Note: the PDK is modified. The flow below ran on IHP SG13G2 with a modified .lib file, in which the cells' delays, pin capacitances and power were randomly rescaled. The results are therefore not those of the original IHP SG13G2. The other PDK files (.lef, .gds, wire RC) are unchanged.

**config.mk**
```make
export PLATFORM = ihp-sg13g2
export DESIGN_NAME = regfile_issue_flat
export DESIGN_NICKNAME = d
export VERILOG_FILES = /design/src/rtl/regfile_issue_if.sv /design/src/rtl/regfile_issue.sv /design/src/flat_wrapper.sv
export SDC_FILE = /design/constraint.sdc
export NUM_CORES = 1
export LEC_CHECK = 0
export BUFFER_PORTS_ARGS = -buffer_cell sg13g2_buf_2
export CAP_MARGIN = 20
export CORE_MARGIN = 30
export CORE_UTILIZATION = 40
export CTS_BUF_LIST = sg13g2_buf_8
export CTS_CLUSTER_DIAMETER = 150
export DETAILED_ROUTE_END_ITERATION = 7
export LIB_FILES = /design/modified/sg13g2_stdcell_typ_1p20V_25C.lib
export PLACE_DENSITY = 0.6
export RECOVER_POWER = 50
export SETUP_SLACK_MARGIN = 0.4
export SYNTH_ARGS = -nofsm -noshare
export SYNTH_HDL_FRONTEND = slang
export SYNTH_SLANG_ARGS = --single-unit
export TNS_END_PERCENT = 20
```
**constraint.sdc**
```tcl
create_clock -name iCLK_WB -period 4.1 [get_ports iCLK_WB]
set_clock_uncertainty 0.05 [all_clocks]
set_input_delay 0.41 -clock iCLK_WB [delete_from_list [all_inputs] [get_ports iCLK_WB]]
set_output_delay 0.41 -clock iCLK_WB [all_outputs]
set_load 0.01 [all_outputs]
```
**src/rtl/regfile_issue_if.sv**
```systemverilog
// Bundle of decode-side issue, execute-side operand, writeback and PC signals
// exchanged with the register file / issue stage.
interface regfile_issue_if #(
  parameter int DW   = 8,
  parameter int NREG = 4,
  parameter int PC_W = 8
);
  localparam int IW = $clog2(NREG);

  logic                 issue_valid;
  logic                 issue_ready;
  logic [IW-1:0]        src1_idx;
  logic [IW-1:0]        src2_idx;
  logic [DW-1:0]        imm_val;
  logic                 src2_is_imm;
  logic                 dst_we;
  logic [IW-1:0]        dst_idx;
  logic                 op_valid;
  logic                 op_ready;
  logic [DW-1:0]        src1_val;
  logic [DW-1:0]        src2_val;
  logic                 op_dst_we;
  logic [IW-1:0]        op_dst_idx;
  logic [PC_W-1:0]      op_pc;
  logic                 wb_valid;
  logic [IW-1:0]        wb_idx;
  logic [DW-1:0]        wb_val;
  logic                 pc_load;
  logic [PC_W-1:0]      pc_target;
  logic [PC_W-1:0]      pc;
  logic [NREG*DW-1:0]   regs;
  logic [NREG-1:0]      busy;

  modport master (
    output issue_valid, src1_idx, src2_idx, imm_val, src2_is_imm, dst_we, dst_idx,
    output op_ready, wb_valid, wb_idx, wb_val, pc_load, pc_target,
    input  issue_ready, op_valid, src1_val, src2_val, op_dst_we, op_dst_idx, op_pc,
    input  pc, regs, busy
  );

  modport slave (
    input  issue_valid, src1_idx, src2_idx, imm_val, src2_is_imm, dst_we, dst_idx,
    input  op_ready, wb_valid, wb_idx, wb_val, pc_load, pc_target,
    output issue_ready, op_valid, src1_val, src2_val, op_dst_we, op_dst_idx, op_pc,
    output pc, regs, busy
  );
endinterface

```
**src/rtl/regfile_issue.sv**
```systemverilog
// Register file + operand-issue stage: busy scoreboard with RAW/WAW stall,
// same-cycle writeback bypass, PC tracking and a valid/ready bundle to execute.
module regfile_issue #(
  parameter int DW      = 8,
  parameter int NREG    = 4,
  parameter int PC_W    = 8,
  parameter int R0_ZERO = 0
) (
  input logic           iRST,
  input logic           iCLK_WB,
  regfile_issue_if.slave bus
);
  localparam int IW = $clog2(NREG);

  logic [DW-1:0]      regs_q [NREG];
  logic [NREG*DW-1:0] regs_flat;
  logic [NREG-1:0]    busy_q;
  logic [NREG-1:0]    busy_nxt;
  logic [NREG-1:0]    wb_hit;
  logic [NREG-1:0]    busy_eff;
  logic [PC_W-1:0]    pc_q;
  logic               hazard;
  logic               ready;
  logic               accept;
  logic [DW-1:0]      src1_rd;
  logic [DW-1:0]      src2_rd;

  logic               vld_p1;
  logic               dst_we_p1;
  logic [DW-1:0]      src1_p1;
  logic [DW-1:0]      src2_p1;
  logic [IW-1:0]      dst_idx_p1;
  logic [PC_W-1:0]    pc_p1;

  function automatic logic hardwired_zero(input logic [IW-1:0] idx);
    return (R0_ZERO != 0) && (idx == '0);
  endfunction

  // ---- stage p0: scoreboard lookup, operand read with writeback bypass ----
  always_comb begin
    for (int i = 0; i < NREG; i++)
      wb_hit[i] = bus.wb_valid && (bus.wb_idx == IW'(i));
  end

  assign busy_eff = busy_q & ~wb_hit;

  always_comb begin
    src1_rd = regs_q[bus.src1_idx];
    if (wb_hit[bus.src1_idx])
      src1_rd = bus.wb_val;
    if (hardwired_zero(bus.src1_idx))
      src1_rd = '0;
    src2_rd = regs_q[bus.src2_idx];
    if (wb_hit[bus.src2_idx])
      src2_rd = bus.wb_val;
    if (hardwired_zero(bus.src2_idx))
      src2_rd = '0;
    if (bus.src2_is_imm)
      src2_rd = bus.imm_val;
  end

  assign hazard = busy_eff[bus.src1_idx]
                | (~bus.src2_is_imm & busy_eff[bus.src2_idx])
                | (bus.dst_we & busy_eff[bus.dst_idx]);
  assign ready  = ~iRST & ~bus.pc_load & ~hazard & (~vld_p1 | bus.op_ready);
  assign accept = bus.issue_valid & ready;

  // A writeback clearing the same bit that a new writer claims loses to the set.
  always_comb begin
    busy_nxt = busy_eff;
    if (accept && bus.dst_we && !hardwired_zero(bus.dst_idx))
      busy_nxt[bus.dst_idx] = 1'b1;
  end

  always_ff @(posedge iCLK_WB or posedge iRST) begin
    if (iRST) begin
      for (int i = 0; i < NREG; i++)
        regs_q[i] <= '0;
    end else if (bus.wb_valid && !hardwired_zero(bus.wb_idx)) begin
      regs_q[bus.wb_idx] <= bus.wb_val;
    end
  end

  always_ff @(posedge iCLK_WB or posedge iRST) begin
    if (iRST) begin
      busy_q <= '0;
      pc_q   <= '0;
      vld_p1 <= 1'b0;
    end else begin
      busy_q <= busy_nxt;
      if (accept)
        pc_q <= pc_q + 1'b1;
      else if (bus.pc_load)
        pc_q <= bus.pc_target;
      if (accept)
        vld_p1 <= 1'b1;
      else if (bus.op_ready)
        vld_p1 <= 1'b0;
    end
  end

  // ---- stage p1: operand bundle held until execute takes it ----
  always_ff @(posedge iCLK_WB or posedge iRST) begin
    if (iRST) begin
      src1_p1    <= '0;
      src2_p1    <= '0;
      dst_we_p1  <= 1'b0;
      dst_idx_p1 <= '0;
      pc_p1      <= '0;
    end else if (accept) begin
      src1_p1    <= src1_rd;
      src2_p1    <= src2_rd;
      dst_we_p1  <= bus.dst_we;
      dst_idx_p1 <= bus.dst_idx;
      pc_p1      <= pc_q;
    end
  end

  always_comb begin
    for (int i = 0; i < NREG; i++)
      regs_flat[i*DW +: DW] = regs_q[i];
  end

  assign bus.issue_ready = ready;
  assign bus.op_valid    = vld_p1;
  assign bus.src1_val    = src1_p1;
  assign bus.src2_val    = src2_p1;
  assign bus.op_dst_we   = dst_we_p1;
  assign bus.op_dst_idx  = dst_idx_p1;
  assign bus.op_pc       = pc_p1;
  assign bus.pc          = pc_q;
  assign bus.regs        = regs_flat;
  assign bus.busy        = busy_q;
endmodule

```
**src/flat_wrapper.sv**
```systemverilog
// flat-port wrapper written by rule: the top's interface ports become plain ports
module regfile_issue_flat 
#(
  parameter int DW      = 8,
  parameter int NREG    = 4,
  parameter int PC_W    = 8,
  parameter int R0_ZERO = 0
)
  (iRST, iCLK_WB, bus_issue_valid, bus_src1_idx, bus_src2_idx, bus_imm_val, bus_src2_is_imm, bus_dst_we, bus_dst_idx, bus_op_ready, bus_wb_valid, bus_wb_idx, bus_wb_val, bus_pc_load, bus_pc_target, bus_issue_ready, bus_op_valid, bus_src1_val, bus_src2_val, bus_op_dst_we, bus_op_dst_idx, bus_op_pc, bus_pc, bus_regs, bus_busy);
  regfile_issue_if #(.DW(DW), .NREG(NREG), .PC_W(PC_W)) bus_i ();
  input logic iRST;
  input logic iCLK_WB;
  input wire logic [$bits(bus_i.issue_valid)-1:0] bus_issue_valid;
  input wire logic [$bits(bus_i.src1_idx)-1:0] bus_src1_idx;
  input wire logic [$bits(bus_i.src2_idx)-1:0] bus_src2_idx;
  input wire logic [$bits(bus_i.imm_val)-1:0] bus_imm_val;
  input wire logic [$bits(bus_i.src2_is_imm)-1:0] bus_src2_is_imm;
  input wire logic [$bits(bus_i.dst_we)-1:0] bus_dst_we;
  input wire logic [$bits(bus_i.dst_idx)-1:0] bus_dst_idx;
  input wire logic [$bits(bus_i.op_ready)-1:0] bus_op_ready;
  input wire logic [$bits(bus_i.wb_valid)-1:0] bus_wb_valid;
  input wire logic [$bits(bus_i.wb_idx)-1:0] bus_wb_idx;
  input wire logic [$bits(bus_i.wb_val)-1:0] bus_wb_val;
  input wire logic [$bits(bus_i.pc_load)-1:0] bus_pc_load;
  input wire logic [$bits(bus_i.pc_target)-1:0] bus_pc_target;
  output wire logic [$bits(bus_i.issue_ready)-1:0] bus_issue_ready;
  output wire logic [$bits(bus_i.op_valid)-1:0] bus_op_valid;
  output wire logic [$bits(bus_i.src1_val)-1:0] bus_src1_val;
  output wire logic [$bits(bus_i.src2_val)-1:0] bus_src2_val;
  output wire logic [$bits(bus_i.op_dst_we)-1:0] bus_op_dst_we;
  output wire logic [$bits(bus_i.op_dst_idx)-1:0] bus_op_dst_idx;
  output wire logic [$bits(bus_i.op_pc)-1:0] bus_op_pc;
  output wire logic [$bits(bus_i.pc)-1:0] bus_pc;
  output wire logic [$bits(bus_i.regs)-1:0] bus_regs;
  output wire logic [$bits(bus_i.busy)-1:0] bus_busy;
  assign bus_i.issue_valid = bus_issue_valid;
  assign bus_i.src1_idx = bus_src1_idx;
  assign bus_i.src2_idx = bus_src2_idx;
  assign bus_i.imm_val = bus_imm_val;
  assign bus_i.src2_is_imm = bus_src2_is_imm;
  assign bus_i.dst_we = bus_dst_we;
  assign bus_i.dst_idx = bus_dst_idx;
  assign bus_i.op_ready = bus_op_ready;
  assign bus_i.wb_valid = bus_wb_valid;
  assign bus_i.wb_idx = bus_wb_idx;
  assign bus_i.wb_val = bus_wb_val;
  assign bus_i.pc_load = bus_pc_load;
  assign bus_i.pc_target = bus_pc_target;
  assign bus_issue_ready = bus_i.issue_ready;
  assign bus_op_valid = bus_i.op_valid;
  assign bus_src1_val = bus_i.src1_val;
  assign bus_src2_val = bus_i.src2_val;
  assign bus_op_dst_we = bus_i.op_dst_we;
  assign bus_op_dst_idx = bus_i.op_dst_idx;
  assign bus_op_pc = bus_i.op_pc;
  assign bus_pc = bus_i.pc;
  assign bus_regs = bus_i.regs;
  assign bus_busy = bus_i.busy;
  regfile_issue #(.DW(DW), .NREG(NREG), .PC_W(PC_W), .R0_ZERO(R0_ZERO)) u_core (.iRST(iRST), .iCLK_WB(iCLK_WB), .bus(bus_i));
endmodule
```
**ihp-sg13g2_excerpts/config.mk**
```make
# From ihp-sg13g2/config.mk (excerpt)
# A value set with ?= is a default, which the design's own settings replace.
export DONT_USE_CELLS += \
sg13g2_lgcp_1 \
sg13g2_sighold \
sg13g2_slgcp_1 \
sg13g2_dfrbp_2
export MIN_ROUTING_LAYER    ?= Metal2
export MAX_ROUTING_LAYER    ?= Metal5
```
**ihp-sg13g2_excerpts/tech.lef**
```lef
# From ihp-sg13g2/lef/sg13g2_tech.lef (excerpt)
LAYER Metal1
  TYPE ROUTING ;
  DIRECTION HORIZONTAL ;
  PITCH 0.42 ;
  WIDTH 0.16 ;
END Metal1
LAYER Metal2
  TYPE ROUTING ;
  DIRECTION VERTICAL ;
  PITCH 0.48 ;
  WIDTH 0.20 ;
END Metal2
LAYER Metal3
  TYPE ROUTING ;
  DIRECTION HORIZONTAL ;
  PITCH 0.42 ;
  WIDTH 0.20 ;
END Metal3
LAYER Metal4
  TYPE ROUTING ;
  DIRECTION VERTICAL ;
  PITCH 0.48 ;
  WIDTH 0.20 ;
END Metal4
LAYER Metal5
  TYPE ROUTING ;
  DIRECTION HORIZONTAL ;
  PITCH 0.42 ;
  WIDTH 0.20 ;
END Metal5
# From ihp-sg13g2/lef/sg13g2_stdcell.lef (excerpt)
SITE CoreSite
  CLASS CORE ;
  SIZE 0.48 BY 3.78 ;
END CoreSite
```
**ihp-sg13g2_excerpts/setRC.tcl**
```tcl
# From ihp-sg13g2/setRC.tcl (excerpt)
# kohm/um and pF/um, for estimates until the routed wires are extracted.
set_layer_rc -layer Metal2 -resistance 2.53519E-03 -capacitance 1.69121E-04
set_layer_rc -layer Metal3 -resistance 1.54329E-03 -capacitance 1.82832E-04
set_layer_rc -layer Metal4 -resistance 6.31424E-04 -capacitance 1.66454E-04
set_layer_rc -layer Metal5 -resistance 6.84051E-04 -capacitance 8.57431E-05
set_wire_rc -signal -resistance 2.07259E-03 -capacitance 1.73072E-04
set_wire_rc -clock -resistance 2.48603E-03 -capacitance 1.44812E-04
```
**ihp-sg13g2_excerpts/modified/cells.lib**
```liberty
/* Modified .lib (not the original IHP SG13G2 values) */
/* An excerpt, not the whole library; the values are the modified ones that the flow read. Cells:
   for some kinds of gate, the type with the most instances after synthesis of the first run. It
   also covers part of the worst setup path after layout of the first run. Some of that path's arcs
   have their delay table, with only the index points near the path's slews and loads. Where several
   tables fit an arc's edges, the slowest sets its delay; tables that set no delay on this path are
   left out. The other tables are samples, cut to their first index points. Everything else is left
   out. */
/* /design/modified/sg13g2_stdcell_typ_1p20V_25C.lib (modified) */
library (sg13g2_stdcell_typ_1p20V_25C) {
  delay_model : table_lookup;
  capacitive_load_unit (1,pf);
  leakage_power_unit : "1pW";
  time_unit : "1ns";
  voltage_unit : "1V";
  input_threshold_pct_fall : 50;
  input_threshold_pct_rise : 50;
  nom_voltage : 1.2;
  output_threshold_pct_fall : 50;
  output_threshold_pct_rise : 50;
  slew_lower_threshold_pct_fall : 20;
  slew_lower_threshold_pct_rise : 20;
  slew_upper_threshold_pct_fall : 80;
  slew_upper_threshold_pct_rise : 80;
  power_lut_template (POWER_7x7ds1) {
    variable_1 : input_transition_time;
    variable_2 : total_output_net_capacitance;
  }
  lu_table_template (TIMING_DELAY_7x7ds1) {
    variable_1 : input_net_transition;
    variable_2 : total_output_net_capacitance;
  }
  power_lut_template (passive_POWER_7x1ds1) {
    variable_1 : input_transition_time;
  }
  cell (sg13g2_a221oi_1) {
    area : 14.5152;
    pin (Y) {
      direction : "output";
      function : "!((A1*A2)+(B1*B2)+C1)";
      timing () {
        related_pin : "A2";
        timing_sense : negative_unate;
        timing_type : combinational;
        when : "(A1 * B1 * !B2 * !C1)";
        cell_rise (TIMING_DELAY_7x7ds1) {
          index_1 ("0.0186, 0.0966, 0.174");
          index_2 ("0.001, 0.0234");
          values ( \
            "0.206401, 0.553805", \
            "0.259065, 0.608657", \
            "0.294843, 0.649406" \
          );
        }
      }
    }
    pin (A1) {
      direction : "input";
      capacitance : 0.00213592;
      rise_capacitance : 0.0021177;
      fall_capacitance : 0.00215413;
    }
    pin (A2) {
      direction : "input";
      capacitance : 0.00216178;
      rise_capacitance : 0.00219655;
      fall_capacitance : 0.00212702;
    }
    pin (B1) {
      direction : "input";
      capacitance : 0.00210566;
      rise_capacitance : 0.00209967;
      fall_capacitance : 0.00211165;
    }
    pin (B2) {
      direction : "input";
      capacitance : 0.00217482;
      rise_capacitance : 0.00222138;
      fall_capacitance : 0.00212828;
    }
    pin (C1) {
      direction : "input";
      capacitance : 0.00205625;
      rise_capacitance : 0.00211203;
      fall_capacitance : 0.00200047;
    }
  }
  cell (sg13g2_a22oi_1) {
    area : 10.8486;
    cell_leakage_power : 169.415;
    pin (Y) {
      direction : "output";
      function : "!((A1*A2)+(B1*B2))";
    }
    pin (A1) {
      direction : "input";
      capacitance : 0.0022346;
      rise_capacitance : 0.00221801;
      fall_capacitance : 0.00225119;
    }
    pin (A2) {
      direction : "input";
      capacitance : 0.0022289;
      rise_capacitance : 0.00226588;
      fall_capacitance : 0.00219192;
    }
    pin (B1) {
      direction : "input";
      capacitance : 0.00218727;
      rise_capacitance : 0.00228604;
      fall_capacitance : 0.0020885;
    }
    pin (B2) {
      direction : "input";
      capacitance : 0.00217108;
      rise_capacitance : 0.00221673;
      fall_capacitance : 0.00212544;
    }
  }
  cell (sg13g2_and2_1) {
    area : 9.072;
    cell_leakage_power : 134.858;
    pin (X) {
      direction : "output";
      function : "(A*B)";
      timing () {
        related_pin : "A";
        timing_sense : positive_unate;
        timing_type : combinational;
        cell_rise (TIMING_DELAY_7x7ds1) {
          index_1 ("0.0186, 0.0966");
          index_2 ("0.001, 0.0234");
          values ( \
            "0.0855238, 0.174256", \
            "0.127048, 0.217036" \
          );
        }
      }
    }
    pin (A) {
      direction : "input";
      capacitance : 0.00223745;
      rise_capacitance : 0.00223905;
      fall_capacitance : 0.00223585;
    }
    pin (B) {
      direction : "input";
      capacitance : 0.00223179;
      rise_capacitance : 0.00227876;
      fall_capacitance : 0.00218481;
    }
  }
  cell (sg13g2_buf_1) {
    area : 7.2576;
    cell_leakage_power : 89.3568;
    pin (X) {
      direction : "output";
      function : "A";
      timing () {
        related_pin : "A";
        timing_sense : positive_unate;
        timing_type : combinational;
        cell_rise (TIMING_DELAY_7x7ds1) {
          index_1 ("0.0966, 0.174, 0.3294, 0.6408, 1.263");
          index_2 ("0.0234, 0.039, 0.0648");
          values ( \
            "0.177581, 0.229521, 0.314981", \
            "0.203227, 0.255068, 0.340672", \
            "0.241218, 0.292961, 0.378178", \
            "0.29632, 0.347619, 0.432728", \
            "0.375055, 0.426262, 0.510691" \
          );
        }
      }
    }
    pin (A) {
      direction : "input";
      capacitance : 0.00172018;
      rise_capacitance : 0.00174247;
      fall_capacitance : 0.00169788;
    }
  }
  cell (sg13g2_dfrbpq_1) {
    area : 48.9888;
    cell_leakage_power : 403.308;
    pin (Q) {
      direction : "output";
      function : "IQ";
      timing () {
        related_pin : "CLK";
        timing_sense : non_unate;
        timing_type : rising_edge;
        cell_rise (TIMING_DELAY_7x7ds1) {
          index_1 ("0.0186, 0.0966");
          index_2 ("0.001, 0.0234");
          values ( \
            "0.165691, 0.234849", \
            "0.205516, 0.275284" \
          );
        }
      }
    }
    pin (CLK) {
      direction : "input";
      capacitance : 0.00204956;
      rise_capacitance : 0.00219732;
      fall_capacitance : 0.00187718;
      internal_power () {
        rise_power (passive_POWER_7x1ds1) {
          index_1 ("0.0186, 0.0966");
          values ( \
            "0.00718042, 0.00692933" \
          );
        }
      }
    }
    pin (D) {
      direction : "input";
      capacitance : 0.00105052;
      rise_capacitance : 0.00104305;
      fall_capacitance : 0.00105799;
    }
    pin (RESET_B) {
      direction : "input";
      capacitance : 0.00376413;
      rise_capacitance : 0.00377148;
      fall_capacitance : 0.003758;
    }
    ff (IQ,IQN) {
      clear : "RESET_B'";
      clocked_on : "CLK";
      next_state : "D";
    }
  }
  cell (sg13g2_inv_1) {
    area : 5.4432;
    cell_leakage_power : 51.0326;
    pin (Y) {
      direction : "output";
      function : "!(A)";
      timing () {
        related_pin : "A";
        timing_sense : negative_unate;
        timing_type : combinational;
        cell_rise (TIMING_DELAY_7x7ds1) {
          index_1 ("0.0186, 0.0966, 0.174");
          index_2 ("0.001, 0.0234, 0.039");
          values ( \
            "0.0366052, 0.151116, 0.228084", \
            "0.0709035, 0.226735, 0.306769", \
            "0.0880376, 0.286633, 0.376002" \
          );
        }
      }
    }
    pin (A) {
      direction : "input";
      capacitance : 0.00243733;
      rise_capacitance : 0.00248132;
      fall_capacitance : 0.00239335;
    }
  }
  cell (sg13g2_mux2_1) {
    area : 18.144;
    cell_leakage_power : 199.535;
    pin (X) {
      direction : "output";
      function : "(!S*A0)+(S*A1)";
      timing () {
        related_pin : "S";
        timing_sense : negative_unate;
        timing_type : combinational;
        when : "(A0 * !A1)";
        cell_fall (TIMING_DELAY_7x7ds1) {
          index_1 ("0.0186, 0.0966, 0.174, 0.3294");
          index_2 ("0.001, 0.0234");
          values ( \
            "0.252265, 0.372525", \
            "0.313025, 0.433155", \
            "0.351744, 0.471658", \
            "0.407283, 0.527369" \
          );
        }
      }
      internal_power () {
        related_pin : "S";
        rise_power (POWER_7x7ds1) {
          index_1 ("0.0186, 0.0966, 0.174");
          index_2 ("0.001, 0.0234, 0.039");
          values ( \
            "0.0105291, 0.0109705, 0.0110024", \
            "0.0104231, 0.0108422, 0.01091", \
            "0.0103869, 0.0107239, 0.0107953" \
          );
        }
      }
    }
    pin (A0) {
      direction : "input";
      capacitance : 0.00225225;
      rise_capacitance : 0.00228664;
      fall_capacitance : 0.00221784;
    }
    pin (A1) {
      direction : "input";
      capacitance : 0.00233653;
      rise_capacitance : 0.00237079;
      fall_capacitance : 0.00230228;
    }
    pin (S) {
      direction : "input";
      capacitance : 0.00409075;
      rise_capacitance : 0.00412824;
      fall_capacitance : 0.00405326;
    }
  }
  cell (sg13g2_nand2_1) {
    area : 7.2576;
    cell_leakage_power : 114.556;
    pin (Y) {
      direction : "output";
      function : "!(A*B)";
      timing () {
        related_pin : "B";
        timing_sense : negative_unate;
        timing_type : combinational;
        cell_fall (TIMING_DELAY_7x7ds1) {
          index_1 ("0.0966, 0.174, 0.3294");
          index_2 ("0.001, 0.0234, 0.039");
          values ( \
            "0.103271, 0.285554, 0.397083", \
            "0.12797, 0.339701, 0.456723", \
            "0.159736, 0.428324, 0.559991" \
          );
        }
      }
    }
    pin (A) {
      direction : "input";
      capacitance : 0.00282821;
      rise_capacitance : 0.00286909;
      fall_capacitance : 0.00278734;
    }
    pin (B) {
      direction : "input";
      capacitance : 0.00291856;
      rise_capacitance : 0.00303411;
      fall_capacitance : 0.002803;
    }
  }
  cell (sg13g2_nor2_1) {
    area : 7.2576;
    cell_leakage_power : 67.168;
    pin (Y) {
      direction : "output";
      function : "!(A+B)";
    }
    pin (A) {
      direction : "input";
      capacitance : 0.00276702;
      rise_capacitance : 0.00274108;
      fall_capacitance : 0.00279295;
    }
    pin (B) {
      direction : "input";
      capacitance : 0.00265634;
      rise_capacitance : 0.00272342;
      fall_capacitance : 0.00258926;
    }
  }
  cell (sg13g2_nor4_2) {
    area : 21.7728;
    pin (Y) {
      direction : "output";
      function : "!(A+B+C+D)";
      timing () {
        related_pin : "A";
        timing_sense : negative_unate;
        timing_type : combinational;
        cell_rise (TIMING_DELAY_7x7ds1) {
          index_1 ("0.0186, 0.0966, 0.174, 0.3294");
          index_2 ("0.001, 0.0468");
          values ( \
            "0.140117, 0.486504", \
            "0.172192, 0.519271", \
            "0.193176, 0.543884", \
            "0.221681, 0.587127" \
          );
        }
      }
    }
    pin (A) {
      direction : "input";
      capacitance : 0.00524058;
      rise_capacitance : 0.00518004;
      fall_capacitance : 0.00530111;
    }
    pin (B) {
      direction : "input";
      capacitance : 0.00520262;
      rise_capacitance : 0.00518683;
      fall_capacitance : 0.00521839;
    }
    pin (C) {
      direction : "input";
      capacitance : 0.00516157;
      rise_capacitance : 0.00518714;
      fall_capacitance : 0.00513601;
    }
    pin (D) {
      direction : "input";
      capacitance : 0.00503591;
      rise_capacitance : 0.005204;
      fall_capacitance : 0.00486783;
    }
  }
  cell (sg13g2_o21ai_1) {
    area : 9.072;
    cell_leakage_power : 83.5824;
    pin (Y) {
      direction : "output";
      function : "!((A1+A2)*B1)";
      timing () {
        related_pin : "A2";
        timing_sense : negative_unate;
        timing_type : combinational;
        cell_rise (TIMING_DELAY_7x7ds1) {
          index_1 ("0.0186, 0.0966");
          index_2 ("0.001, 0.0234, 0.039");
          values ( \
            "0.0988376, 0.365655, 0.547114", \
            "0.148547, 0.425866, 0.60792" \
          );
        }
      }
      internal_power () {
        related_pin : "B1";
        rise_power (POWER_7x7ds1) {
          index_1 ("0.0186, 0.0966");
          index_2 ("0.001, 0.0234");
          values ( \
            "0.00139817, 0.00182217", \
            "0.00127155, 0.00162731" \
          );
        }
      }
    }
    pin (A1) {
      direction : "input";
      capacitance : 0.00222522;
      rise_capacitance : 0.00228636;
      fall_capacitance : 0.00216409;
    }
    pin (A2) {
      direction : "input";
      capacitance : 0.0022048;
      rise_capacitance : 0.00232818;
      fall_capacitance : 0.00208142;
    }
    pin (B1) {
      direction : "input";
      capacitance : 0.00211836;
      rise_capacitance : 0.00217775;
      fall_capacitance : 0.00205896;
    }
  }
  cell (sg13g2_or4_1) {
    area : 14.5152;
    cell_leakage_power : 142.725;
    pin (X) {
      direction : "output";
      function : "(A+B+C+D)";
      timing () {
        related_pin : "A";
        timing_sense : positive_unate;
        timing_type : combinational;
        cell_rise (TIMING_DELAY_7x7ds1) {
          index_1 ("0.0186, 0.0966, 0.174");
          index_2 ("0.001, 0.0234");
          values ( \
            "0.115511, 0.234597", \
            "0.189177, 0.308002", \
            "0.240082, 0.361019" \
          );
        }
      }
    }
    pin (A) {
      direction : "input";
      capacitance : 0.00235494;
      rise_capacitance : 0.00236693;
      fall_capacitance : 0.00234296;
    }
    pin (B) {
      direction : "input";
      capacitance : 0.00227241;
      rise_capacitance : 0.00230435;
      fall_capacitance : 0.00224047;
    }
    pin (C) {
      direction : "input";
      capacitance : 0.00224259;
      rise_capacitance : 0.00228899;
      fall_capacitance : 0.00219621;
    }
    pin (D) {
      direction : "input";
      capacitance : 0.00216788;
      rise_capacitance : 0.00226278;
      fall_capacitance : 0.00207299;
    }
  }
  cell (sg13g2_xnor2_1) {
    area : 14.5152;
    cell_leakage_power : 243.459;
    pin (Y) {
      direction : "output";
      function : "!(A^B)";
      timing () {
        related_pin : "A";
        timing_sense : non_unate;
        timing_type : combinational;
        cell_rise (TIMING_DELAY_7x7ds1) {
          index_1 ("0.0186, 0.0966, 0.174");
          index_2 ("0.001, 0.0234");
          values ( \
            "0.0598357, 0.205057", \
            "0.0901316, 0.240441", \
            "0.108952, 0.271004" \
          );
        }
      }
    }
    pin (A) {
      direction : "input";
      capacitance : 0.00421634;
      rise_capacitance : 0.00424124;
      fall_capacitance : 0.00419145;
    }
    pin (B) {
      direction : "input";
      capacitance : 0.00381623;
      rise_capacitance : 0.00383221;
      fall_capacitance : 0.00380026;
    }
  }
}
```
# results with the modified .lib
======== Cells and area after synthesis of the first run, for the excerpt's cell types ========
cells by type
  cell              number  total area (µm²)
  mux2_1            92      1669.2
  dfrbpq_1          72      3527.2
  buf_1             15      108.9
  inv_1             15      81.6
  o21ai_1           13      117.9
  nand2_1           12      87.1
  a22oi_1           9       97.6
  nor2_1            8       58.1
  a221oi_1          4       58.1
  and2_1            4       36.3
  xnor2_1           2       29.0
  nor4_2            1       21.8
  or4_1             1       14.5
  other types (17)  65      1273.7
  total             313     7181.1

======== Slew, load and delay along the final worst setup path of the first run ========
Extracted parasitics: loads include the wires, and delays are computed at the effective capacitance, not at the whole load.
launch
  path kind ............................... input to register
  arrival at the input port ............... 0.4100 ns
arc by arc
  cell      timing arc  edge in and out  input wire delay (ns)  input transition (ns)  load capacitance (pF)  arc delay (ns)  arrival at the output (ns)
  buf_2     A -> X      rise -> rise     0.0001                 0.0001                 0.0657                 0.1698          0.5798
  buf_1     A -> X      rise -> rise     0.0019                 0.1667                 0.0523                 0.2957          0.8774
  nand2_1   B -> Y      rise -> fall     0.0010                 0.2590                 0.0100                 0.2434          1.1218
  a221oi_1  A2 -> Y     fall -> rise     0.0001                 0.1674                 0.0055                 0.3623          1.4842
  nor3_1    C -> Y      rise -> fall     0.0000                 0.2429                 0.0115                 0.1487          1.6329
  nor4_2    A -> Y      fall -> rise     0.0001                 0.1059                 0.0406                 0.4745          2.1075
  buf_1     A -> X      rise -> rise     0.0009                 0.4890                 0.0315                 0.2960          2.4044
  buf_1     A -> X      rise -> rise     0.0002                 0.1626                 0.0273                 0.2123          2.6169
  mux2_1    S -> X      rise -> fall     0.0003                 0.1403                 0.0034                 0.3480          2.9652
  o21ai_1   A2 -> Y     fall -> rise     0.0000                 0.0683                 0.0017                 0.1393          3.1046
at the end point
  arrival time ............................ 3.1046 ns
  data required time ...................... 4.1494 ns
  slack ................................... 1.0448 ns

# results with the modified .lib
==> metrics.txt, run 1 <==
Startpoint Class input pin; clk sinks 72; number of buffers created by CTS 17; outcome finished, violations left; routed vias 2779; CTS tree built; remaining routing DRC violations 0; Reg clk slew, reported paths 0.03 ns; slew of the pin with the lowest slew margin 0.851 ns; Root Buffer buf_8; largest net degree at the start of global routing 17; reg2reg start u_core.bus.busy[0]$_DFF_PP0_; Tap Count 0; Leak Pwr 0.498 uW; r2r endpoint u_core.bus.pc[3]$_DFFE_PP0P_; hold_ws 0.357 ns; H-Tree Depth 4; syn nets 353; Die Height 194 um; Pwr per Cell Area 207 mW/mm2; Area Overhead vs Synth 15.2%; buffers plus inverters on the worst setup path 4; Row Count 35; DRT Metal2 WL 8.61 mm; CP most frequent cell buf_1; CP max stage delay 0.47 ns; post-layout util 46.8%; CP top delay family buffers and inverters; crit path DAT 3.10 ns; HP Class reg2reg; Setup TNS 0 ns; share of layout cells above drive strength 1 13.7%; Metal3 wire len 6.98 mm; failing checks max-fanout violations; Crit Path Max Fanout 8; critical-path cell list buf_2, buf_1, nand2_1, a221oi_1, nor3_1, nor4_2, buf_1, buf_1, mux2_1, o21ai_1; Antenna Cells 0; worst endpoint required time 4.15 ns; area of the multi-input gates 0.00312 mm2; GR Overflow Total 0; Final nets 480; DP HPWL 12.8 mm; post-CTS setup buffers 0; Max rail drop VDD 2.12 mV; Worst Setup End Kind flop; post-synthesis sequential area ratio 49.1%; port buffer count 112; Yosys cell types 30; Slowest-stage cell, CP nor4_2; r2r worst-path depth 8; Fill cells 1052; DRT Wirelength 16.0 mm; Final GP Congestion 0.542; DRT iter0 DRCs 116; Clk Latency, worst-skew pair 0.25 ns; Slew Limit Headroom 66.1%; Max Slew Vio Count 0; final cycle utilization of the critical path 74.5%; commonest non-fill, non-tap cell in the layout buf_1; first-pass GRT wire length 23.0 mm; wire per inst 35.8 um; Mean Syn Cell Area 22.9 um2; residual antenna-violating net count after detailed routing 0; setup slack, reg-to-reg 1.49 ns; Final Hold Vio Count 0; total of max-cap violations 0; leading cell types in the layout, fill and taps excluded buf_1 (99), mux2_1 (92), dfrbpq_1 (72), buf_2 (42), inv_1 (23); drt first pass iters 4; Max Clk Rate 0.327 GHz; core area 0.0177 mm2; hold endpoint u_core.bus.pc[7]$_DFFE_PP0P_; critical path class in2reg; boundary pin count 113; vias in the first global route 2989; Post-CTS Resized 0; gate count of the mapped netlist 313; via/cell ratio 6.23; Hold Path Stages 2; final setup vio count 0; Yosys reg bits 72; initial antenna violation count 0; unrepaired setup endpoints after global routing no; Die ar. 0.0376 mm2; routed wl Metal4 365 um; max-fanout violation count 1; Synth Warn # 1; number of hold buffers added after CTS 0; HP Start u_core.bus.pc[7]$_DFFE_PP0P_; total track usage 5.75%; register area 0.00353 mm2; DIE WIDTH 194 um; clock period minus worst slack 3.06 ns; starting density of the core 40.7%; mapped cell area 0.00718 mm2; maximum clock insertion buffer count 2
[logic make-up after synthesis]
kind of cell	share of synthesized area (%)
flops	49.1
simple gates	6.87
mux	31.7
compound gates	4.19
buf+inv	7.48
xor+xnor	0.606
[per-layer routing]
metal	part of all wire, %	GRT usage (%)	vias to the layer above
Metal1	-	-	1461
Metal5	0	0	-
Metal4	2.3	0.108	0
Metal3	44	9.15	55
Metal2	54	14.3	1263
[Yosys cell counts, drive strengths merged]
master / count / area (um2)
a21oi: 3 / 27.2
and4: 1 / 14.5
dfrbpq: 72 / 3530
nand3b: 4 / 50.8
o21ai: 13 / 118
nand2b: 6 / 59.9
nor2b: 3 / 27.2
xor2: 1 / 14.5
nor3: 3 / 27.2
nand3: 7 / 63.5
a221oi: 4 / 58.1
nor4: 2 / 32.7
a22oi: 9 / 97.6
buf: 33 / 455
and2: 4 / 36.3
nand2: 12 / 87.1
xnor2: 2 / 29.0
nor2: 8 / 58.1
mux2: 92 / 1670
or4: 1 / 14.5
mux4: 16 / 610
inv: 15 / 81.6
or2: 1 / 9.07
or3: 1 / 12.7
[final cells by class]
| type | count | share of cell area (%) |
|---|---|---|
| Clock buffer | 17 | 4.85 |
| Inverter | 15 | 0.987 |
| Timing Repair Buffer | 141 | 13.3 |
| Sequential cell | 72 | 42.7 |
| Clock inverter | 8 | 0.527 |
| Multi-Input combinational cell | 193 | 37.7 |
[sequential cells by signal (all words and copies together), names as in the netlist, 2 cells and up]
name / count
u_core.bus.pc: 8
u_core.bus.src1_val: 8
u_core.bus.regs: 32
u_core.bus.op_dst_idx: 2
u_core.bus.busy: 4
u_core.bus.op_pc: 8
u_core.bus.src2_val: 8
[power by group]
part	total, uW	internal [uW]	switching, uW
sequential	818	752	66.1
clock	491	329	162
combinational	400	236	164
total	1710	1320	392
[worst max-delay path by stage]
stage               slack (ns)                                    to  cells past startpoint            start
finish                    1.04          u_core.bus.pc[3]$_DFFE_PP0P_                     10  bus_src2_idx[0]
CTS                       1.09          u_core.bus.pc[3]$_DFFE_PP0P_                     10  bus_src2_idx[0]
floorplan                 1.26  u_core.bus.op_dst_idx[1]$_DFFE_PP0P_                      8             iRST
global placement          0.93          u_core.bus.pc[3]$_DFFE_PP0P_                     10  bus_src2_idx[0]
global route              0.86          u_core.bus.pc[3]$_DFFE_PP0P_                     10  bus_src2_idx[0]
detailed placement        0.83          u_core.bus.pc[3]$_DFFE_PP0P_                     10  bus_src2_idx[0]
[metrics by stage]
stage | cells | setup slack (ns) | total power (uW) | instance area [um2]
global route | 446 | 0.861 | 1800 | 8270
global placement | 421 | 0.932 | 1270 | 7960
CTS | 446 | 1.09 | 1780 | 8400
floorplan | 313 | 1.26 | 1070 | 7180
finish | 446 | 1.04 | 1710 | 8270
detailed placement | 421 | 0.828 | 1280 | 7960
[worst register-to-register path, delay by kind of cell (launching register included)]
kind | cells | stage delay (ns)
mux | 2 | 0.62
simple gates | 2 | 0.62
buf+inv | 2 | 0.51
compound gates | 2 | 0.44
flops | 1 | 0.23
(Power assumes the default switching activity.)
==> inputs of run 2 (changes only) <==
- PLACE_DENSITY: 0.6 -> 0.63
- clock period: 4.1 -> 2.7 ns (I/O delays scaled with it)
# results with the modified .lib
==> run 2 against run 1 <==
Effect of this change:
- the run still ends with max-fanout violations unresolved
- flip-flop and latch count stayed put
- non-clock buffer count is 10 higher
- register-to-register slack worse by 0.96 ns
- setup slack worse by 0.55 ns
- combinational power is 53% higher
- critical path type unchanged
- power is 53% higher
- highest routed layer unchanged
- critical path depth is 1 lower
==> metrics.txt, run 2 (same netlist as run 1, synthesis figures left out) <==
number of buffers created by CTS 17; Die Height 194 um; Root Buffer buf_8; starting density of the core 40.7%; hold_ws 0.248 ns; Final nets 490; core area 0.0177 mm2; Max Clk Rate 0.453 GHz; CP most frequent cell buf_2; crit path DAT 2.27 ns; total of max-cap violations 0; Final Hold Vio Count 0; Setup WS pre-CTS 0.160 ns; max-fanout violation count 1; residual antenna-violating net count after detailed routing 0; maximum clock insertion buffer count 2; Max Slew Vio Count 0; Leak Pwr 0.497 uW; DRT iter0 DRCs 143; Total Power 2610 uW; initial antenna violation count 0; number of flip-flops in the largest register 32; DIE WIDTH 194 um; GR Overflow Total 0; critical path class in2reg; Max rail drop VDD 4.59 mV; first-pass GRT wire length 23.2 mm; Row Count 35; clk sinks 72; drt first pass iters 4; Crit Path Max Fanout 8; failing checks max-fanout violations; CP max stage delay 0.44 ns; Slowest-stage cell, CP or4_1; share of layout cells above drive strength 1 14.5%; boundary pin count 113; Area Overhead vs Synth 16.4%; Setup TNS 0 ns; Antenna Cells 0; vias in the first global route 2961; H-Tree Depth 4; port buffer count 112; largest net degree at the start of global routing 17; final instance area 0.00836 mm2; leading cell types in the layout, fill and taps excluded buf_1 (105), mux2_1 (92), dfrbpq_1 (72), buf_2 (45), inv_1 (23); Slew Limit Headroom 62.9%; HP Class in2reg; Worst Setup End Kind flop; Die ar. 0.0376 mm2; unrepaired setup endpoints after global routing no; Final GP Congestion 0.545; setup ws final 0.495 ns; Reg clk slew, reported paths 0.03 ns; slew of the pin with the lowest slew margin 0.929 ns; Tap Count 0; Pwr per Cell Area 312 mW/mm2; outcome finished, violations left; final setup vio count 0; DP HPWL 13.0 mm; placed cell area 0.00801 mm2; Startpoint Class input pin; wire per inst 35.9 um; worst endpoint required time 2.76 ns; Clk Latency, worst-skew pair 0.25 ns; via/cell ratio 6.13; remaining routing DRC violations 0; clock period minus worst slack 2.21 ns; routed vias 2794; DRT Wirelength 16.4 mm; final cycle utilization of the critical path 81.7%; commonest non-fill, non-tap cell in the layout buf_1; total track usage 5.84%; CTS tree built; critical-path cell list buf_2, xnor2_1, a221oi_1, or4_1, nor4_2, buf_2, buf_4, buf_2, mux2_1
## run 2: repair_timing
action	CTS	global route
setup endpoints to repair	0	28
hold buffers	0	0
setup buffers	0	4
resized for setup	0	4
## run 2: area by class of cell
class / instances / area (um2)
Clock buffer: 17 / 401
Clock inverter: 8 / 43.5
Sequential cell: 72 / 3530
Timing Repair Buffer: 151 / 1180
Multi-Input combinational cell: 193 / 3120
Inverter: 15 / 81.6
Fill cell: 1034 / 9300
## run 2: power by group
group / internal (uW) / switching, uW
Clock: 499 / 250
Combinational: 362 / 252
Sequential: 1140 / 101
## run 2: worst paths after layout
kind | startpoint | endpoint | slack (ns) | cells after the start
max | bus_wb_idx[1] | u_core.bus.src1_val[3]$_DFFE_PP0P_ | 0.49 | 9
min | bus_dst_idx[1] | u_core.bus.busy[1]$_DFF_PP0_ | 0.25 | 2
max reg2reg | u_core.bus.busy[0]$_DFF_PP0_ | u_core.bus.src1_val[3]$_DFFE_PP0P_ | 0.53 | 8
min reg2reg | u_core.bus.src2_val[2]$_DFFE_PP0P_ | u_core.bus.src2_val[2]$_DFFE_PP0P_ | 0.36 | 1
max in group asynchronous | iRST | u_core.bus.op_dst_we$_DFFE_PP0P_ | 1.23 | 6
min in group asynchronous | iRST | u_core.bus.regs[8]$_DFFE_PP0P_ | 0.56 | 3
## run 2: worst max-delay path, delay by kind of cell
family	cells	cell delay [ns]
compound gates	1	0.26
xor+xnor	1	0.16
buf+inv	4	0.60
mux	1	0.34
simple gates	2	0.63
## run 2: through the flow
step,util (%),cells
floorplan,-,313
global placement,45.4,427
detailed placement,45.4,427
CTS,47.9,452
global route,47.3,456
finish,47.3,456
## run 2: metal layers
layer   vias to the layer above  global-route usage (%)  wire length (um)
Metal1                     1479                       -                 -
Metal2                     1267                    14.5              8700
Metal5                        -                       0                 0
Metal3                       48                    9.45              7410
Metal4                        0                       0               272
